This run uses the IHP SG13G2 PDK with a modified .lib file. The gates' delay, capacitance and power values were changed, so the results differ from those of the original IHP SG13G2. The other PDK files (.lef, .gds, wire RC) are unchanged.

## config.mk

```make
export PLATFORM = ihp-sg13g2
export DESIGN_NAME = sr_cmd_ctrl_flat
export DESIGN_NICKNAME = d
export VERILOG_FILES = /design/src/rtl/sr_cmd_ctrl_pkg.sv /design/src/rtl/sr_cmd_ctrl_if.sv /design/src/rtl/sr_cmd_ctrl_debounce.sv /design/src/rtl/sr_cmd_ctrl.sv /design/src/flat_wrapper.sv
export SDC_FILE = /design/constraint.sdc
export NUM_CORES = 1
export LEC_CHECK = 0
export BUFFER_PORTS_ARGS = -buffer_cell sg13g2_buf_2
export CORE_MARGIN = 18
export CORE_UTILIZATION = 28
export CTS_BUF_LIST = sg13g2_buf_8 sg13g2_buf_16
export CTS_CLUSTER_DIAMETER = 30
export DETAILED_ROUTE_END_ITERATION = 6
export GPL_TIMING_DRIVEN = 0
export LIB_FILES = /design/modified/sg13g2_stdcell_typ_1p20V_25C.lib
export PLACE_DENSITY = 0.46
export SYNTH_ARGS = -nofsm -noshare
export SYNTH_HDL_FRONTEND = slang
export SYNTH_HIERARCHICAL = 1
export SYNTH_SLANG_ARGS = --single-unit
```

## constraint.sdc

```tcl
create_clock -name clk -period 1.2 [get_ports clk]
set_input_delay 0.12 -clock clk [delete_from_list [all_inputs] [get_ports clk]]
set_output_delay 0.12 -clock clk [all_outputs]
set_load 0.02 [all_outputs]
```

## src/rtl/sr_cmd_ctrl_pkg.sv

```systemverilog
// Shared types for the SR latch command controller: FSM states, command codes,
// latch drive encodings and the set/clear collision arbiter.
package sr_cmd_pkg;

  typedef enum logic [1:0] {IDLE, SET_P, CLR_P, GAP} state_t;
  typedef enum logic [1:0] {CMD_NONE, CMD_SET, CMD_CLR} cmd_t;

  localparam logic [1:0] SR_HOLD = 2'b00;
  localparam logic [1:0] SR_CLR  = 2'b01;
  localparam logic [1:0] SR_SET  = 2'b10;

  function automatic cmd_t arbitrate(input logic set_stb, input logic clr_stb,
                                     input logic clr_prio);
    cmd_t cmd;
    cmd = CMD_NONE;
    if (set_stb && clr_stb) cmd = clr_prio ? CMD_CLR : CMD_SET;
    else if (set_stb)       cmd = CMD_SET;
    else if (clr_stb)       cmd = CMD_CLR;
    return cmd;
  endfunction

endpackage

```

## src/rtl/sr_cmd_ctrl_if.sv

```systemverilog
// Request/drive bundle between the request source and the SR latch controller.
interface sr_cmd_ctrl_if;
  logic set_req;
  logic clr_req;
  logic s;
  logic r;
  logic en;
  logic busy;
  logic conflict;
  logic q_exp;

  modport master (output set_req, clr_req,
                  input  s, r, en, busy, conflict, q_exp);
  modport slave  (input  set_req, clr_req,
                  output s, r, en, busy, conflict, q_exp);
endinterface

```

## src/rtl/sr_cmd_ctrl_debounce.sv

```systemverilog
// One request lane: 2-flop synchroniser, debounce counter and a registered
// one-cycle strobe on the debounced rising edge.
module sr_debounce #(
  parameter int unsigned DEB_CYC = 4
) (
  input  logic clk,
  input  logic rst,
  input  logic i_async,
  output logic o_rise
);

  localparam int unsigned    CW       = $clog2(DEB_CYC + 1);
  localparam logic [CW-1:0]  CNT_LAST = CW'(DEB_CYC - 1);

  logic          r_sync1;
  logic          r_sync2;
  logic          r_level;
  logic          r_level_q;
  logic          r_rise;
  logic [CW-1:0] r_cnt;

  always_ff @(posedge clk or posedge rst) begin
    if (rst) begin
      r_sync1   <= 1'b0;
      r_sync2   <= 1'b0;
      r_level   <= 1'b0;
      r_level_q <= 1'b0;
      r_rise    <= 1'b0;
      r_cnt     <= '0;
    end else begin
      r_sync1   <= i_async;
      r_sync2   <= r_sync1;
      r_level_q <= r_level;
      r_rise    <= r_level & ~r_level_q;
      // r_cnt counts consecutive disagreeing samples; any agreement restarts it
      if (r_sync2 == r_level) begin
        r_cnt <= '0;
      end else if (r_cnt == CNT_LAST) begin
        r_level <= r_sync2;
        r_cnt   <= '0;
      end else begin
        r_cnt <= r_cnt + 1'b1;
      end
    end
  end

  assign o_rise = r_rise;

endmodule

```

## src/rtl/sr_cmd_ctrl.sv

```systemverilog
// SR latch command controller: debounced set/clear strobes are arbitrated, held in a
// one-deep pending slot and played out as fixed-width, mutually exclusive s/r pulses.
module sr_cmd_ctrl
  import sr_cmd_pkg::*;
#(
  parameter int unsigned DEB_CYC      = 4,
  parameter int unsigned PULSE_CYC    = 2,
  parameter int unsigned GAP_CYC      = 1,
  parameter bit          CLR_PRIORITY = 1'b1
) (
  input logic          clk,
  input logic          rst,
  sr_cmd_ctrl_if.slave bus
);

  localparam int unsigned   CMAX     = (PULSE_CYC > GAP_CYC) ? PULSE_CYC : GAP_CYC;
  localparam int unsigned   CW       = $clog2(CMAX + 1);
  localparam logic [CW-1:0] PULSE_LD = CW'(PULSE_CYC - 1);
  localparam logic [CW-1:0] GAP_LD   = CW'((GAP_CYC > 0) ? GAP_CYC - 1 : 0);

  logic          w_set_stb;
  logic          w_clr_stb;
  cmd_t          w_new_cmd;
  cmd_t          w_go_cmd;
  logic          w_go;
  state_t        r_state;
  state_t        w_state_nxt;
  cmd_t          r_pend;
  cmd_t          w_pend_nxt;
  logic [CW-1:0] r_cnt;
  logic [CW-1:0] w_cnt_nxt;
  logic [1:0]    r_sr;
  logic [1:0]    w_sr_nxt;
  logic          r_q_exp;
  logic          w_q_exp_nxt;
  logic          r_en;
  logic          r_busy;
  logic          r_conflict;

  sr_debounce #(.DEB_CYC(DEB_CYC)) u_deb_set (
    .clk(clk), .rst(rst), .i_async(bus.set_req), .o_rise(w_set_stb)
  );

  sr_debounce #(.DEB_CYC(DEB_CYC)) u_deb_clr (
    .clk(clk), .rst(rst), .i_async(bus.clr_req), .o_rise(w_clr_stb)
  );

  assign w_new_cmd = arbitrate(w_set_stb, w_clr_stb, CLR_PRIORITY);

  always_comb begin
    w_state_nxt = r_state;
    w_cnt_nxt   = r_cnt;
    w_pend_nxt  = r_pend;
    w_q_exp_nxt = r_q_exp;
    w_go        = 1'b0;
    w_go_cmd    = (w_new_cmd != CMD_NONE) ? w_new_cmd : r_pend;
    w_sr_nxt    = SR_HOLD;

    unique case (r_state)
      IDLE: w_go = (w_go_cmd != CMD_NONE);
      SET_P, CLR_P: begin
        if (w_new_cmd != CMD_NONE) w_pend_nxt = w_new_cmd;
        if (r_cnt != '0) begin
          w_cnt_nxt = r_cnt - 1'b1;
        end else if (GAP_CYC > 0) begin
          w_state_nxt = GAP;
          w_cnt_nxt   = GAP_LD;
        end else begin
          w_state_nxt = IDLE;
        end
      end
      GAP: begin
        if (r_cnt != '0) begin
          w_cnt_nxt = r_cnt - 1'b1;
          if (w_new_cmd != CMD_NONE) w_pend_nxt = w_new_cmd;
        end else if (w_go_cmd != CMD_NONE) begin
          w_go = 1'b1;
        end else begin
          w_state_nxt = IDLE;
        end
      end
      default: w_state_nxt = IDLE;
    endcase

    // A launch from IDLE or the last GAP cycle consumes the pending slot
    if (w_go) begin
      w_state_nxt = (w_go_cmd == CMD_SET) ? SET_P : CLR_P;
      w_q_exp_nxt = (w_go_cmd == CMD_SET);
      w_cnt_nxt   = PULSE_LD;
      w_pend_nxt  = CMD_NONE;
    end

    unique case (w_state_nxt)
      SET_P:   w_sr_nxt = SR_SET;
      CLR_P:   w_sr_nxt = SR_CLR;
      default: w_sr_nxt = SR_HOLD;
    endcase
  end

  always_ff @(posedge clk or posedge rst) begin
    if (rst) begin
      r_state    <= IDLE;
      r_cnt      <= '0;
      r_pend     <= CMD_NONE;
      r_sr       <= SR_HOLD;
      r_q_exp    <= 1'b0;
      r_en       <= 1'b0;
      r_busy     <= 1'b0;
      r_conflict <= 1'b0;
    end else begin
      r_state    <= w_state_nxt;
      r_cnt      <= w_cnt_nxt;
      r_pend     <= w_pend_nxt;
      r_sr       <= w_sr_nxt;
      r_q_exp    <= w_q_exp_nxt;
      r_en       <= 1'b1;
      r_busy     <= (w_state_nxt != IDLE);
      r_conflict <= w_set_stb & w_clr_stb;
    end
  end

  assign bus.s        = r_sr[1];
  assign bus.r        = r_sr[0];
  assign bus.en       = r_en;
  assign bus.busy     = r_busy;
  assign bus.conflict = r_conflict;
  assign bus.q_exp    = r_q_exp;

endmodule

```

## src/flat_wrapper.sv

```systemverilog
// flat-port wrapper written by rule: the top's interface ports become plain ports
module sr_cmd_ctrl_flat import sr_cmd_pkg::*;
#(
  parameter int unsigned DEB_CYC      = 4,
  parameter int unsigned PULSE_CYC    = 2,
  parameter int unsigned GAP_CYC      = 1,
  parameter bit          CLR_PRIORITY = 1'b1
)
  (clk, rst, bus_set_req, bus_clr_req, bus_s, bus_r, bus_en, bus_busy, bus_conflict, bus_q_exp);
  sr_cmd_ctrl_if bus_i ();
  input logic clk;
  input logic rst;
  input wire logic [$bits(bus_i.set_req)-1:0] bus_set_req;
  input wire logic [$bits(bus_i.clr_req)-1:0] bus_clr_req;
  output wire logic [$bits(bus_i.s)-1:0] bus_s;
  output wire logic [$bits(bus_i.r)-1:0] bus_r;
  output wire logic [$bits(bus_i.en)-1:0] bus_en;
  output wire logic [$bits(bus_i.busy)-1:0] bus_busy;
  output wire logic [$bits(bus_i.conflict)-1:0] bus_conflict;
  output wire logic [$bits(bus_i.q_exp)-1:0] bus_q_exp;
  assign bus_i.set_req = bus_set_req;
  assign bus_i.clr_req = bus_clr_req;
  assign bus_s = bus_i.s;
  assign bus_r = bus_i.r;
  assign bus_en = bus_i.en;
  assign bus_busy = bus_i.busy;
  assign bus_conflict = bus_i.conflict;
  assign bus_q_exp = bus_i.q_exp;
  sr_cmd_ctrl #(.DEB_CYC(DEB_CYC), .PULSE_CYC(PULSE_CYC), .GAP_CYC(GAP_CYC), .CLR_PRIORITY(CLR_PRIORITY)) u_core (.clk(clk), .rst(rst), .bus(bus_i));
endmodule
```

## ihp-sg13g2_excerpts/config.mk

```make
# Excerpt of ihp-sg13g2/config.mk
# A value set with ?= is a default, which the design's own settings replace.
export DONT_USE_CELLS += \
sg13g2_lgcp_1 \
sg13g2_sighold \
sg13g2_slgcp_1 \
sg13g2_dfrbp_2
export MIN_ROUTING_LAYER    ?= Metal2
export MAX_ROUTING_LAYER    ?= Metal5
```

## ihp-sg13g2_excerpts/tech.lef

```lef
# Excerpt of ihp-sg13g2/lef/sg13g2_tech.lef
LAYER Metal1
  TYPE ROUTING ;
  DIRECTION HORIZONTAL ;
  PITCH 0.42 ;
  WIDTH 0.16 ;
END Metal1
LAYER Metal2
  TYPE ROUTING ;
  DIRECTION VERTICAL ;
  PITCH 0.48 ;
  WIDTH 0.20 ;
END Metal2
LAYER Metal3
  TYPE ROUTING ;
  DIRECTION HORIZONTAL ;
  PITCH 0.42 ;
  WIDTH 0.20 ;
END Metal3
LAYER Metal4
  TYPE ROUTING ;
  DIRECTION VERTICAL ;
  PITCH 0.48 ;
  WIDTH 0.20 ;
END Metal4
LAYER Metal5
  TYPE ROUTING ;
  DIRECTION HORIZONTAL ;
  PITCH 0.42 ;
  WIDTH 0.20 ;
END Metal5
# Excerpt of ihp-sg13g2/lef/sg13g2_stdcell.lef
SITE CoreSite
  CLASS CORE ;
  SIZE 0.48 BY 3.78 ;
END CoreSite
```

## ihp-sg13g2_excerpts/setRC.tcl

```tcl
# Excerpt of ihp-sg13g2/setRC.tcl
# Resistance in kohm and capacitance in pF, per um of wire. Final timing uses extracted values instead.
set_layer_rc -layer Metal2 -resistance 2.53519E-03 -capacitance 1.69121E-04
set_layer_rc -layer Metal3 -resistance 1.54329E-03 -capacitance 1.82832E-04
set_layer_rc -layer Metal4 -resistance 6.31424E-04 -capacitance 1.66454E-04
set_layer_rc -layer Metal5 -resistance 6.84051E-04 -capacitance 8.57431E-05
set_wire_rc -signal -resistance 2.07259E-03 -capacitance 1.73072E-04
set_wire_rc -clock -resistance 2.48603E-03 -capacitance 1.44812E-04
```

## ihp-sg13g2_excerpts/modified/cells.lib

```liberty
/* Modified .lib (not the original IHP SG13G2 values) */
/* An excerpt, not the whole library; the values are the modified ones that the flow read. It holds,
   for a selection of cell families, the type with the most instances after synthesis of run 1. It
   also covers part of the worst setup path after synthesis of run 1. Delay tables are given for
   some arcs of that path, cut to the rows and columns near its slews and loads. Of an arc's
   conditions, only those that set its delay on the path are kept. Further tables are examples, with
   their first few index points only. Everything else is left out. */
/* /design/modified/sg13g2_stdcell_typ_1p20V_25C.lib (modified) */
library (sg13g2_stdcell_typ_1p20V_25C) {
  delay_model : table_lookup;
  capacitive_load_unit (1,pf);
  leakage_power_unit : "1pW";
  time_unit : "1ns";
  voltage_unit : "1V";
  input_threshold_pct_fall : 50;
  input_threshold_pct_rise : 50;
  nom_voltage : 1.2;
  output_threshold_pct_fall : 50;
  output_threshold_pct_rise : 50;
  slew_lower_threshold_pct_fall : 20;
  slew_lower_threshold_pct_rise : 20;
  slew_upper_threshold_pct_fall : 80;
  slew_upper_threshold_pct_rise : 80;
  power_lut_template (POWER_7x7ds1) {
    variable_1 : input_transition_time;
    variable_2 : total_output_net_capacitance;
  }
  lu_table_template (TIMING_DELAY_7x7ds1) {
    variable_1 : input_net_transition;
    variable_2 : total_output_net_capacitance;
  }
  power_lut_template (passive_POWER_7x1ds1) {
    variable_1 : input_transition_time;
  }
  cell (sg13g2_a21o_1) {
    area : 12.7008;
    pin (X) {
      direction : "output";
      function : "((A1*A2)+B1)";
      timing () {
        related_pin : "A2";
        timing_sense : positive_unate;
        timing_type : combinational;
        when : "!B1";
        cell_fall (TIMING_DELAY_7x7ds1) {
          index_1 ("0.0186, 0.0966");
          index_2 ("0.001, 0.0234");
          values ( \
            "0.164907, 0.270654", \
            "0.216159, 0.322985" \
          );
        }
      }
    }
    pin (A1) {
      direction : "input";
      capacitance : 0.00309804;
    }
    pin (A2) {
      direction : "input";
      capacitance : 0.00320037;
    }
    pin (B1) {
      direction : "input";
      capacitance : 0.00300006;
    }
  }
  cell (sg13g2_a21oi_1) {
    area : 9.072;
    cell_leakage_power : 93.8711;
    pin (Y) {
      direction : "output";
      function : "!((A1*A2)+B1)";
    }
    pin (A1) {
      direction : "input";
      capacitance : 0.00343587;
    }
    pin (A2) {
      direction : "input";
      capacitance : 0.00347642;
    }
    pin (B1) {
      direction : "input";
      capacitance : 0.00328125;
    }
  }
  cell (sg13g2_a22oi_1) {
    area : 10.8486;
    pin (Y) {
      direction : "output";
      function : "!((A1*A2)+(B1*B2))";
      timing () {
        related_pin : "B1";
        timing_sense : negative_unate;
        timing_type : combinational;
        when : "(A1 * !A2)";
        cell_rise (TIMING_DELAY_7x7ds1) {
          index_1 ("0.0186, 0.0966, 0.174");
          index_2 ("0.001, 0.0234, 0.039");
          values ( \
            "0.0935, 0.310427, 0.458357", \
            "0.143654, 0.369372, 0.517759", \
            "0.177863, 0.4258, 0.575384" \
          );
        }
      }
    }
    pin (A1) {
      direction : "input";
      capacitance : 0.00353812;
    }
    pin (A2) {
      direction : "input";
      capacitance : 0.00352909;
    }
    pin (B1) {
      direction : "input";
      capacitance : 0.00346317;
    }
    pin (B2) {
      direction : "input";
      capacitance : 0.00343754;
    }
  }
  cell (sg13g2_and2_1) {
    area : 9.072;
    cell_leakage_power : 134.858;
    pin (X) {
      direction : "output";
      function : "(A*B)";
      timing () {
        related_pin : "A";
        timing_sense : positive_unate;
        timing_type : combinational;
        cell_rise (TIMING_DELAY_7x7ds1) {
          index_1 ("0.0186, 0.0966, 0.174");
          index_2 ("0.001, 0.0234, 0.039");
          values ( \
            "0.0649715, 0.13238, 0.175209", \
            "0.0965175, 0.16488, 0.207635", \
            "0.117219, 0.186391, 0.229367" \
          );
        }
      }
    }
    pin (A) {
      direction : "input";
      capacitance : 0.00246628;
    }
    pin (B) {
      direction : "input";
      capacitance : 0.00246004;
    }
  }
  cell (sg13g2_buf_2) {
    area : 9.072;
    cell_leakage_power : 156.129;
    pin (X) {
      direction : "output";
      function : "A";
      timing () {
        related_pin : "A";
        timing_sense : positive_unate;
        timing_type : combinational;
        cell_rise (TIMING_DELAY_7x7ds1) {
          index_1 ("0.0186, 0.0966, 0.174");
          index_2 ("0.001, 0.0468");
          values ( \
            "0.0538256, 0.121154", \
            "0.0897681, 0.158134", \
            "0.113024, 0.182812" \
          );
        }
      }
    }
    pin (A) {
      direction : "input";
      capacitance : 0.00277642;
    }
  }
  cell (sg13g2_dfrbpq_1) {
    area : 48.9888;
    cell_leakage_power : 495.201;
    pin (Q) {
      direction : "output";
      function : "IQ";
      timing () {
        related_pin : "CLK";
        timing_sense : non_unate;
        timing_type : rising_edge;
        cell_fall (TIMING_DELAY_7x7ds1) {
          index_1 ("0.0186, 0.0966, 0.174");
          index_2 ("0.001, 0.0234, 0.039");
          values ( \
            "0.202113, 0.273945, 0.319288", \
            "0.251381, 0.323377, 0.3689", \
            "0.284502, 0.35646, 0.401933" \
          );
        }
      }
    }
    pin (CLK) {
      direction : "input";
      capacitance : 0.0034898;
      internal_power () {
        rise_power (passive_POWER_7x1ds1) {
          index_1 ("0.0186, 0.0966, 0.174");
          values ( \
            "0.0166807, 0.0160974, 0.0161372" \
          );
        }
      }
    }
    pin (D) {
      direction : "input";
      capacitance : 0.00178872;
    }
    pin (RESET_B) {
      direction : "input";
      capacitance : 0.00640919;
    }
    ff (IQ,IQN) {
      clear : "RESET_B'";
      clocked_on : "CLK";
      next_state : "D";
    }
  }
  cell (sg13g2_inv_1) {
    area : 5.4432;
    cell_leakage_power : 60.4831;
    pin (Y) {
      direction : "output";
      function : "!(A)";
      timing () {
        related_pin : "A";
        timing_sense : negative_unate;
        timing_type : combinational;
        cell_rise (TIMING_DELAY_7x7ds1) {
          index_1 ("0.0186, 0.0966");
          index_2 ("0.001, 0.0234, 0.039");
          values ( \
            "0.0228268, 0.0942356, 0.142232", \
            "0.0442151, 0.141391, 0.1913" \
          );
        }
      }
    }
    pin (A) {
      direction : "input";
      capacitance : 0.00309685;
    }
  }
  cell (sg13g2_mux2_1) {
    area : 18.144;
    cell_leakage_power : 189.681;
    pin (X) {
      direction : "output";
      function : "(!S*A0)+(S*A1)";
      timing () {
        related_pin : "A0";
        timing_sense : positive_unate;
        timing_type : combinational;
        cell_rise (TIMING_DELAY_7x7ds1) {
          index_1 ("0.0186, 0.0966");
          index_2 ("0.001, 0.0234, 0.039");
          values ( \
            "0.122865, 0.232691, 0.301725", \
            "0.178094, 0.288438, 0.357622" \
          );
        }
      }
      internal_power () {
        related_pin : "S";
        rise_power (POWER_7x7ds1) {
          index_1 ("0.0186, 0.0966, 0.174");
          index_2 ("0.001, 0.0234");
          values ( \
            "0.0172459, 0.017969", \
            "0.0170723, 0.0177588", \
            "0.017013, 0.017565" \
          );
        }
      }
    }
    pin (A0) {
      direction : "input";
      capacitance : 0.00308641;
    }
    pin (A1) {
      direction : "input";
      capacitance : 0.00320192;
    }
    pin (S) {
      direction : "input";
      capacitance : 0.00560584;
    }
  }
  cell (sg13g2_nand2b_1) {
    area : 9.072;
    cell_leakage_power : 81.0293;
    pin (Y) {
      direction : "output";
      function : "!(!A_N*B)";
      timing () {
        related_pin : "A_N";
        timing_sense : positive_unate;
        timing_type : combinational;
        cell_rise (TIMING_DELAY_7x7ds1) {
          index_1 ("0.0186, 0.0966");
          index_2 ("0.001, 0.0234, 0.039");
          values ( \
            "0.0489645, 0.110509, 0.151419", \
            "0.0803146, 0.142396, 0.183481" \
          );
        }
      }
    }
    pin (A_N) {
      direction : "input";
      capacitance : 0.00291483;
    }
    pin (B) {
      direction : "input";
      capacitance : 0.00393298;
    }
  }
  cell (sg13g2_nor2_1) {
    area : 7.2576;
    cell_leakage_power : 73.8019;
    pin (Y) {
      direction : "output";
      function : "!(A+B)";
      timing () {
        related_pin : "A";
        timing_sense : negative_unate;
        timing_type : combinational;
        cell_rise (TIMING_DELAY_7x7ds1) {
          index_1 ("0.0186, 0.0966");
          index_2 ("0.001, 0.0234, 0.039");
          values ( \
            "0.0448843, 0.185021, 0.281085", \
            "0.0702033, 0.218323, 0.314709" \
          );
        }
      }
      internal_power () {
        related_pin : "B";
        rise_power (POWER_7x7ds1) {
          index_1 ("0.0186, 0.0966");
          index_2 ("0.001, 0.0234, 0.039");
          values ( \
            "0.00236173, 0.00280347, 0.00280612", \
            "0.00227354, 0.00253567, 0.00257322" \
          );
        }
      }
    }
    pin (A) {
      direction : "input";
      capacitance : 0.00386166;
    }
    pin (B) {
      direction : "input";
      capacitance : 0.00370721;
    }
  }
  cell (sg13g2_o21ai_1) {
    area : 9.072;
    cell_leakage_power : 73.4512;
    pin (Y) {
      direction : "output";
      function : "!((A1+A2)*B1)";
      timing () {
        related_pin : "A2";
        timing_sense : negative_unate;
        timing_type : combinational;
        cell_fall (TIMING_DELAY_7x7ds1) {
          index_1 ("0.0186, 0.0966, 0.174");
          index_2 ("0.001, 0.0234");
          values ( \
            "0.0617362, 0.209867", \
            "0.098228, 0.264923", \
            "0.118176, 0.310314" \
          );
        }
      }
    }
    pin (A1) {
      direction : "input";
      capacitance : 0.00421444;
    }
    pin (A2) {
      direction : "input";
      capacitance : 0.00417575;
    }
    pin (B1) {
      direction : "input";
      capacitance : 0.00401204;
    }
  }
  cell (sg13g2_or4_1) {
    area : 14.5152;
    cell_leakage_power : 67.0189;
    pin (X) {
      direction : "output";
      function : "(A+B+C+D)";
      timing () {
        related_pin : "B";
        timing_sense : positive_unate;
        timing_type : combinational;
        cell_fall (TIMING_DELAY_7x7ds1) {
          index_1 ("0.0186, 0.0966, 0.174");
          index_2 ("0.001, 0.0234");
          values ( \
            "0.29556, 0.437261", \
            "0.338797, 0.480754", \
            "0.371081, 0.514032" \
          );
        }
      }
    }
    pin (A) {
      direction : "input";
      capacitance : 0.00235494;
    }
    pin (B) {
      direction : "input";
      capacitance : 0.00227241;
    }
    pin (C) {
      direction : "input";
      capacitance : 0.00224259;
    }
    pin (D) {
      direction : "input";
      capacitance : 0.00216788;
    }
  }
  cell (sg13g2_tiehi) {
    area : 7.2576;
    cell_leakage_power : 54.0015;
    pin (L_HI) {
      direction : "output";
      function : "1";
    }
  }
  cell (sg13g2_xnor2_1) {
    area : 14.5152;
    cell_leakage_power : 167.5;
    pin (Y) {
      direction : "output";
      function : "!(A^B)";
      timing () {
        related_pin : "A";
        timing_sense : non_unate;
        timing_type : combinational;
        cell_rise (TIMING_DELAY_7x7ds1) {
          index_1 ("0.0186, 0.0966");
          index_2 ("0.001, 0.0234, 0.039");
          values ( \
            "0.0674512, 0.231155, 0.34267", \
            "0.101603, 0.271043, 0.38301" \
          );
        }
      }
    }
    pin (A) {
      direction : "input";
      capacitance : 0.00663371;
    }
    pin (B) {
      direction : "input";
      capacitance : 0.00600421;
    }
  }
}
```

(results with the modified .lib)
Word-level counts from Yosys, hierarchy flattened
Index checks and enable logic that the tools add are counted.
Widths: inputs -> output; s select.
{ "word_totals": {"register_bits": 28, "inputBits": 4, "elab_cells": 77} }
{ "classes": {"n_addsub": 3, "n_eq_ne": 11, "n_mux": 25, "bitwise_logic": 7, "n_reduce_logical": 11} }
{ "op_table": {"columns": ["operator", "count"], "rows": [
  ["$mux 2", 14],
  ["$pmux 2 s2", 4],
  ["$mux 3", 4],
  ["$reduce_bool 2->1", 4],
  ["$add 3x1->3 const B", 2],
  ["$eq 2x1->1 const B", 3],
  ["$eq 2x2->1 const B", 3],
  ["$eq 3x2->1 const B", 2],
  ["$reduce_and 2->1", 3],
  ["$not 1->1", 4],
  ["$and 1x1->1", 3],
  ["$ne 3x1->1 const B", 1],
  ["$reduce_bool 3->1", 1],
  ["$eq 1x1->1", 2],
  ["$logic_not 2->1", 1],
  ["$mux 1", 2],
  ["$pmux 1 s2", 1],
  ["$reduce_or 2->1", 1],
  ["$sub 2x1->2 const B", 1],
  ["$logic_and 1x1->1", 1]
]} }

Longest topological paths before layout
Gate-level depths: netlist of run 1.
{ "depth": {"depth_word": 12, "depth_mapped": 4, "depth_no_buf": 4} }

Cells and area by module
The synthesis of run 1 kept the hierarchy.
{ "modules_own_cells": {"columns": ["mod", "instances", "cells_each", "area_each_um2", "seq_area_each_um2"], "rows": [
  ["sr_debounce", 2, 19, 504.4, 391.9],
  ["sr_cmd_ctrl", 1, 57, 999.7, 587.9]
]} }

Worst setup path after synthesis of run 1
No wires, ideal clock.
{ "synth_timing": {"path_kind": "register to register", "from": "register u_core.u_deb_set.r_rise (netlist: u_core/u_deb_set/o_rise)", "to": "register u_core.r_cnt[0]", "setup_time_ns": 0.178, "arrival_ns": 1.083, "required_ns": 1.022, "setup_slack_ns": -0.061, "path_stages_with_launch": 5, "path_cell_list": "dfrbpq_1 -> or4_1 -> a21o_1 -> a22oi_1 -> o21ai_1"} }
{ "synth_between": {"elab_chain_cells": 10, "elab_cells_between_ends": 13} }
{ "synth_lines": {"columns": ["element", "line_no", "rtl"], "rows": [
  ["start, declared", "sr_cmd_ctrl_debounce.sv:19", "logic r_rise;"],
  ["start signal, assigned", "sr_cmd_ctrl_debounce.sv:34", "r_rise <= r_level & ~r_level_q;"],
  ["$mux 2 / $logic_and 1x1->1 (equally long branches)", "sr_cmd_ctrl_pkg.sv:17, sr_cmd_ctrl_pkg.sv:16", null],
  ["$mux 2 (*)", "sr_cmd_ctrl_pkg.sv:16", "if (set_stb && clr_stb) cmd = clr_prio ? CMD_CLR : CMD_SET;"],
  ["$reduce_bool 2->1", "sr_cmd_ctrl.sv:56", "w_go_cmd = (w_new_cmd != CMD_NONE) ? w_new_cmd : r_pend;"],
  ["$mux 2 (*)", null, null],
  ["$reduce_bool 2->1 (*)", "sr_cmd_ctrl.sv:60, sr_cmd_ctrl.sv:76", null],
  ["$mux 1", "sr_cmd_ctrl.sv:76", "end else if (w_go_cmd != CMD_NONE) begin"],
  ["$mux 1", "sr_cmd_ctrl.sv:73", "if (r_cnt != '0) begin"],
  ["$pmux 1 s2 (*)", "sr_cmd_ctrl.sv:59", "unique case (r_state)"],
  ["$ne 3x1->1 (no source line) / $reduce_bool 3->1 (equally long branches)", null, null],
  ["$reduce_and 2->1 (no source line)", null, null],
  ["end signal, assigned", "sr_cmd_ctrl.sv:112", "r_cnt <= w_cnt_nxt;"],
  ["end, declared", "sr_cmd_ctrl.sv:30", "logic [CW-1:0] r_cnt;"]
]} }
Every way passes the cells marked *; elsewhere a longest branch is shown, timed or not.
A chain may end at the register's enable or synchronous reset.

Worst setup path after layout of run 1
Ends and elaborated chain as after synthesis.

Use of the excerpt's cells after synthesis of run 1
{ "synth_cells_by_type": {"columns": ["cell_type", "count", "total_area_um2"], "rows": [
  ["dfrbpq_1", 28, 1371.7],
  ["nor2_1", 12, 87.1],
  ["inv_1", 7, 38.1],
  ["and2_1", 5, 45.4],
  ["mux2_1", 4, 72.6],
  ["xnor2_1", 4, 58.1],
  ["a21oi_1", 4, 36.3],
  ["nand2b_1", 4, 36.3],
  ["o21ai_1", 3, 27.2],
  ["a22oi_1", 2, 21.7],
  ["or4_1", 1, 14.5],
  ["a21o_1", 1, 12.7],
  ["buf_2", 1, 9.1],
  ["tiehi", 1, 7.3],
  ["other types (8)", 18, 170.6],
  ["all cells", 95, 2008.5]
]} }

Slew, load and delay along the worst setup path after synthesis of run 1
No wires, ideal clock.
{ "synth_path_start": {"path_kind": "register to register", "launch_clk_at_ns": 0.0000} }
{ "synth_path_arcs": {"columns": ["cell_type", "arc", "edges", "in_slew_ns", "load_cap_pF", "arc_delay_ns", "out_arrival_ns"], "rows": [
  ["dfrbpq_1", "CLK -> Q", "rise -> fall", 0.0000, 0.0155, 0.2367, 0.2367],
  ["or4_1", "B -> X", "fall -> fall", 0.0733, 0.0071, 0.3645, 0.6012],
  ["a21o_1", "A2 -> X", "fall -> fall", 0.0899, 0.0033, 0.2228, 0.8240],
  ["a22oi_1", "B1 -> Y", "fall -> rise", 0.0476, 0.0044, 0.1456, 0.9696],
  ["o21ai_1", "A2 -> Y", "rise -> fall", 0.1323, 0.0018, 0.1138, 1.0834]
]} }
{ "synth_capture": {"arrival_ns": 1.0834, "required_ns": 1.0222, "setup_slack_ns": -0.0613} }

(results with the modified .lib)
==> results.sh, run 1 <==
export IMPL_min_delay_start="bus_set_req"
export IMPL_preCtsSetupSlack_ns=-0.178
export IMPL_synth_top_area_share=0.683
export IMPL_pwr_share_clk=0.154
export IMPL_syn_nets=99
export IMPL_drv_cap=0
export IMPL_die_area_mm2=0.0146
export IMPL_crit_chain="or4_1 > a21o_1 > a22oi_1 > o21ai_1"
export IMPL_synth_area_leaders="dfrbpq_1, nor2_1, mux2_1, xnor2_1, and2_1"
export IMPL_core_area_mm2=0.00699
export IMPL_nWellTaps=0
export IMPL_ys_warnings_count=6
export IMPL_hold_viol=0
export IMPL_drt_wirelength_per_cell_um=22.1
export IMPL_rsz0062_at_grt="yes"
export IMPL_area_delta_synth_final_pct=14.7
export IMPL_yosysMostFrequentCell="dfrbpq_1"
export IMPL_fin_skew_ns=0.00135
export IMPL_num_nets_final=125
export IMPL_cts_num_sinks=28
export IMPL_diodes=0
export IMPL_netlist_area_mm2=0.00201
export IMPL_syn_area_per_cell_um2=21.1
export IMPL_whs_path_depth=1
export IMPL_metal2_length_um=1500
export IMPL_synthDistinctLibCells=22
export IMPL_nFillCells=459
export IMPL_grt_pass1_vias=713
export IMPL_path_class="reg2reg"
export IMPL_fin_util=0.330
export IMPL_hpwlAfterDp_um=1800
export IMPL_switching_share=0.184
export IMPL_ir_drop_mv=7.66
export IMPL_ys_seq_elements=28
export IMPL_seq_power_share=0.634
export IMPL_grt_max_degree=9
export IMPL_numCtsBuffers=5
export IMPL_arrival_ns=1.27
export IMPL_yosysSeqAreaShare=0.683
export IMPL_violations="negative setup slack"
export IMPL_critPathCaptureType="flip-flop"
export IMPL_pwr_density_cell_mw_per_mm2=1810
export IMPL_leakage_nw=280
export IMPL_critical_path_max_fanout=4
export IMPL_gp_congestion=0.464
export IMPL_drive_gt1_frac=0.193
export IMPL_finalWirelength_um=2620
export IMPL_required_ns=1.17
export IMPL_die_h_um=121
export IMPL_final_antenna_net_count=0
export IMPL_crit_path_start_kind="flip-flop"
export IMPL_reg2reg_from="u_core/u_deb_set/o_rise"
export IMPL_root_buffer="buf_8"
export IMPL_setup_slack_ns=-0.103
export IMPL_yosysTopAreaCell="dfrbpq_1"
export IMPL_dr_wl_metal4_um=18
export IMPL_path_buf_inv=0
export IMPL_min_to="u_core/u_deb_set/r_sync1"
export IMPL_critical_path_top_delay_family="compound AO/OA/AOI/OAI gates"
export IMPL_synth_top_flop_cell="dfrbpq_1"
export IMPL_r2r_setup_slack_ns=-0.10
export IMPL_cp_num_cells=4
export IMPL_r2r_cells=4
export IMPL_clk_latency_ns=0.14
export IMPL_slew_violations=0
export IMPL_slowest_delay_ns=0.37
export IMPL_drt_iter0_markers=17
export IMPL_port_buffers=9
export IMPL_metal3_length_um=1100
export IMPL_cts_tree="done"
export IMPL_max_slew_margin_rel=0.885
export IMPL_initial_core_util=0.288
export IMPL_cts_hold_buffers=0
export IMPL_ios=10
export IMPL_netlist_instances=95
export IMPL_rr_endpoint="u_core/r_cnt[0]"
export IMPL_rows=22
export IMPL_viasPerCell=5.93
export IMPL_track_usage=0.0273
export IMPL_comb_power_share=0.212
export IMPL_dpl_cell_area_mm2=0.00211
export IMPL_max_slew_worst_pin_slew_ns=0.287
export IMPL_worst_hold_path_type="in2reg"
export IMPL_synthTopCellsByCount="dfrbpq_1, nor2_1, inv_1"
export IMPL_globalRouteOverflowTotal=0
export IMPL_fmax_ghz=0.768
export IMPL_min_period_over_period=1.09
export IMPL_netSwitchingPower_mw=0.769
export IMPL_grt_pass1_wl_um=4180
export IMPL_setup_violations=2
export IMPL_clkSlewWorstSetupHoldPaths_ns=0.03
export IMPL_drv_fanout=0
export IMPL_fin_crit_ns=1.30
export IMPL_post_route_drc_count=0
export IMPL_outcome="finished, violations left"
export IMPL_clockBufferDepth=2
export IMPL_h_tree_depth=2
export IMPL_die_w_um=121
export IMPL_antenna_found_initial=0
export IMPL_crit_slowest_cell="or4_1"
export IMPL_vias=706
export IMPL_internal_power_mw=3.40
export IMPL_firstDrtPassIters=4
export IMPL_fin_area_mm2=0.00230
area by class of cell:
cell class / count / area, um2 / share of cell area
tie cells: 1 / 7.26 / 0.00315
inverters: 7 / 38.1 / 0.0165
plain buffers: 1 / 9.07 / 0.00394
clock buffers: 5 / 118 / 0.0512
flip-flops and latches: 28 / 1380 / 0.598
repair buffers: 19 / 156 / 0.0677
multi-input cells: 58 / 597 / 0.259
per-layer routing:
| layer | part of all wire | GRT usage | vias to the layer above |
|---|---|---|---|
| Metal5 | 0 | 0 | - |
| Metal4 | 0.0069 | 0 | 0 |
| Metal3 | 0.42 | 0.0421 | 8 |
| Metal2 | 0.57 | 0.0705 | 309 |
| Metal1 | - | - | 389 |
registers in the layout, indices dropped and copies added, names as in the netlist, 2 cells and up:
name	flops
u_core/r_cnt	2
u_core/r_pend	2
u_core/r_sr	2
u_core/r_state	2
u_core/u_deb_clr/r_cnt	3
u_core/u_deb_set/r_cnt	3
power by group through the flow:
stage | logic (mW) | clock network, mW | registers (mW)
after floorplan | 0.600 | 0 | 2.66
after global placement | 0.759 | 0 | 2.65
after detailed placement | 0.775 | 0 | 2.66
after CTS | 0.807 | 0.658 | 2.65
after global routing | 0.967 | 0.691 | 2.67
final | 0.886 | 0.642 | 2.65
logic make-up after synthesis:
logic type	Yosys count	share of synthesized area
AND/OR/NAND/NOR	40	0.176
flip-flops	28	0.683
AO/OA/AOI/OAI	10	0.0487
buffers and inverters	8	0.0235
XOR/XNOR	4	0.0289
multiplexers	4	0.0361
other	1	0.00361
what timing repair did:
action / 4_1_cts / 5_1_grt
pin swaps: 3 / 4
endpoints found under the setup margin: 4 / 6
setup buffers: 2 / 5
gates resized for setup: 5 / 2
gates cloned: 0 / 0
stage by stage:
stage	std cells	TNS, ns	total power [mW]	hold slack (ns)
after detailed placement	107	-0.448	3.43	0.222
final	119	-0.122	4.17	0.0737
after floorplan	95	-0.0399	3.26	0.162
after global placement	104	-0.311	3.41	0.221
after global routing	119	-0.490	4.33	0.0652
after CTS	114	-0.135	4.11	0.0665
layout by cell type, fill, tap and decap left out, drive strengths merged:
| cell type | netlist | routed |
|---|---|---|
| dfrbpq | 28 | 28 |
| buf | 1 | 25 |
| nor2 | 12 | 12 |
| inv | 7 | 7 |
| and2 | 5 | 5 |
| nor3 | 5 | 5 |
| nand2b | 4 | 4 |
| mux2 | 4 | 4 |
| xnor2 | 4 | 4 |
| nand2 | 4 | 4 |
| a21oi | 4 | 4 |
| o21ai | 3 | 3 |
| nor4 | 2 | 2 |
| a22oi | 2 | 2 |
| nor2b | 2 | 2 |
| nand3b | 2 | 2 |
| or2 | 1 | 1 |
| nand3 | 1 | 1 |
| or4 | 1 | 1 |
| a21o | 1 | 1 |
| or3 | 1 | 1 |
| tiehi | 1 | 1 |
worst max-delay path by stage:
stage,from,endpoint,slack (ns)
after floorplan,u_core/r_pend[1],u_core/r_cnt[0],-0.04
after global placement,u_core/u_deb_set/o_rise,u_core/r_state[1],-0.14
after detailed placement,u_core/u_deb_set/o_rise,u_core/r_state[1],-0.18
after CTS,u_core/r_pend[1],u_core/r_cnt[0],-0.14
after global routing,u_core/u_deb_set/o_rise,u_core/r_cnt[0],-0.22
final,u_core/u_deb_set/o_rise,u_core/r_cnt[0],-0.10
Power figures use the tool's default switching activity.
==> inputs of run 2 (changes only) <==
- BUFFER_PORTS_ARGS: -buffer_cell sg13g2_buf_2 -> -buffer_cell sg13g2_buf_4
- REMOVE_ABC_BUFFERS: unset -> 1
(results with the modified .lib)
==> results.sh, run 2 (synthesis gave the netlist of run 1 again) <==
export IMPL_clk_latency_ns=0.14
export IMPL_vias=706
export IMPL_max_slew_worst_pin_slew_ns=0.280
export IMPL_post_route_drc_count=0
export IMPL_grt_pass1_vias=702
export IMPL_largestRegisters="u_core/u_deb_clr/r_cnt: 3 flops, u_core/u_deb_set/r_cnt: 3 flops"
export IMPL_numCtsBuffers=5
export IMPL_outcome="finished, violations left"
export IMPL_r2r_cells=4
export IMPL_core_area_mm2=0.00699
export IMPL_slew_violations=0
export IMPL_dpl_cell_area_mm2=0.00215
export IMPL_total_power_mw=4.16
export IMPL_critical_path_max_fanout=2
export IMPL_crit_chain="or4_1 > a21o_1 > a22oi_1 > o21ai_1"
export IMPL_grt_max_degree=9
export IMPL_clockBufferDepth=2
export IMPL_h_tree_depth=2
export IMPL_num_nets_final=123
export IMPL_min_period_over_period=1.07
export IMPL_gp_congestion=0.456
export IMPL_critPathLaunch="u_core/u_deb_set/o_rise"
export IMPL_max_slew_margin_rel=0.888
export IMPL_globalRouteOverflowTotal=0
export IMPL_mostFrequentLayoutCells="dfrbpq_1, nor2_1, buf_4, buf_1, inv_1"
export IMPL_die_w_um=121
export IMPL_r2r_setup_slack_ns=-0.08
export IMPL_setup_violations=1
export IMPL_arrival_ns=1.25
export IMPL_critical_path_top_delay_family="compound AO/OA/AOI/OAI gates"
export IMPL_hpwlAfterDp_um=1820
export IMPL_rows=22
export IMPL_final_common_cell="dfrbpq_1"
export IMPL_drt_wirelength_per_cell_um=20.7
export IMPL_area_delta_synth_final_pct=16.2
export IMPL_violations="negative setup slack"
export IMPL_pwr_density_cell_mw_per_mm2=1780
export IMPL_preCtsSetupSlack_ns=-0.163
export IMPL_hold_viol=0
export IMPL_reg2reg_from="u_core/u_deb_set/o_rise"
export IMPL_cp_num_cells=4
export IMPL_fin_crit_ns=1.28
export IMPL_min_delay_start="bus_clr_req"
export IMPL_firstDrtPassIters=4
export IMPL_path_buf_inv=0
export IMPL_die_area_mm2=0.0146
export IMPL_drive_gt1_frac=0.179
export IMPL_clkSlewWorstSetupHoldPaths_ns=0.03
export IMPL_holdWs_ns=0.0753
export IMPL_diodes=0
export IMPL_rr_endpoint="u_core/r_cnt[0]"
export IMPL_fin_skew_ns=0.00124
export IMPL_cts_num_sinks=28
export IMPL_nWellTaps=0
export IMPL_worst_hold_path_type="in2reg"
export IMPL_cts_hold_buffers=0
export IMPL_fin_util=0.334
export IMPL_setup_slack_ns=-0.0822
export IMPL_viasPerCell=6.03
export IMPL_crit_slowest_cell="or4_1"
export IMPL_drv_cap=0
export IMPL_root_buffer="buf_8"
export IMPL_ir_drop_mv=9.00
export IMPL_fin_area_mm2=0.00233
export IMPL_ios=10
export IMPL_crit_path_start_kind="flip-flop"
export IMPL_finalWirelength_um=2430
export IMPL_antenna_found_initial=0
export IMPL_min_to="u_core/u_deb_clr/r_sync1"
export IMPL_slowest_delay_ns=0.36
export IMPL_rsz0062_at_grt="yes"
export IMPL_cts_tree="done"
export IMPL_grt_pass1_wl_um=4080
export IMPL_die_h_um=121
export IMPL_leakage_nw=279
export IMPL_track_usage=0.0265
export IMPL_required_ns=1.17
export IMPL_fmax_ghz=0.780
export IMPL_final_antenna_net_count=0
export IMPL_initial_core_util=0.288
export IMPL_whs_path_depth=1
export IMPL_critPathCaptureType="flip-flop"
export IMPL_drt_iter0_markers=26
export IMPL_port_buffers=9
export IMPL_drv_fanout=0
export IMPL_path_class="reg2reg"
-- run 2: where the power goes --
part	internal [mW]	switching, mW	total [mW]
Clock	0.404	0.227	0.631
Sequential	2.51	0.137	2.65
Combinational	0.504	0.382	0.886
-- run 2: worst register-to-register path, delay by kind of cell (launching register included) --
kind	cells	stage delay (ns)
flip-flops	1	0.24
AND/OR/NAND/NOR	1	0.36
AO/OA/AOI/OAI	3	0.52
-- run 2: worst max-delay path by stage --
| stage | endpoint | slack [ns] |
|---|---|---|
| 6_report | u_core/r_cnt[0] | -0.08 |
| 5_1_grt | u_core/r_cnt[0] | -0.16 |
| 4_1_cts | u_core/r_cnt[0] | -0.09 |
| 3_5_place_dp | u_core/r_state[1] | -0.16 |
| 3_3_place_gp | u_core/r_cnt[0] | -0.13 |
| 2_1_floorplan | u_core/r_cnt[0] | -0.06 |
-- run 2: repair_timing --
action                     CTS  global route
gates resized for setup      7             1
setup endpoints to repair    4             5
pin swaps                    4             3
setup buffers                3             4
-- run 2: metal layers --
metal / global-route usage / vias to the layer above / routed length [um]
Metal1: - / 383 / -
Metal2: 0.0643 / 303 / 1210
Metal3: 0.0441 / 20 / 1110
Metal4: 0 / 0 / 109
Metal5: 0 / - / 0
-- run 2: stage by stage --
stage / setup TNS (ns) / std cells
2_1_floorplan: -0.0648 / 94
3_3_place_gp: -0.355 / 103
3_5_place_dp: -0.354 / 106
4_1_cts: -0.0872 / 114
5_1_grt: -0.411 / 117
6_report: -0.0822 / 117
-- run 2: area by class of cell --
type / instances / area (um2)
Timing Repair Buffer: 18 / 196
Tie cell: 1 / 7.26
Sequential cell: 28 / 1380
Inverter: 7 / 39.9
Clock buffer: 5 / 118
Multi-Input combinational cell: 58 / 593
Fill cell: 457 / 4650
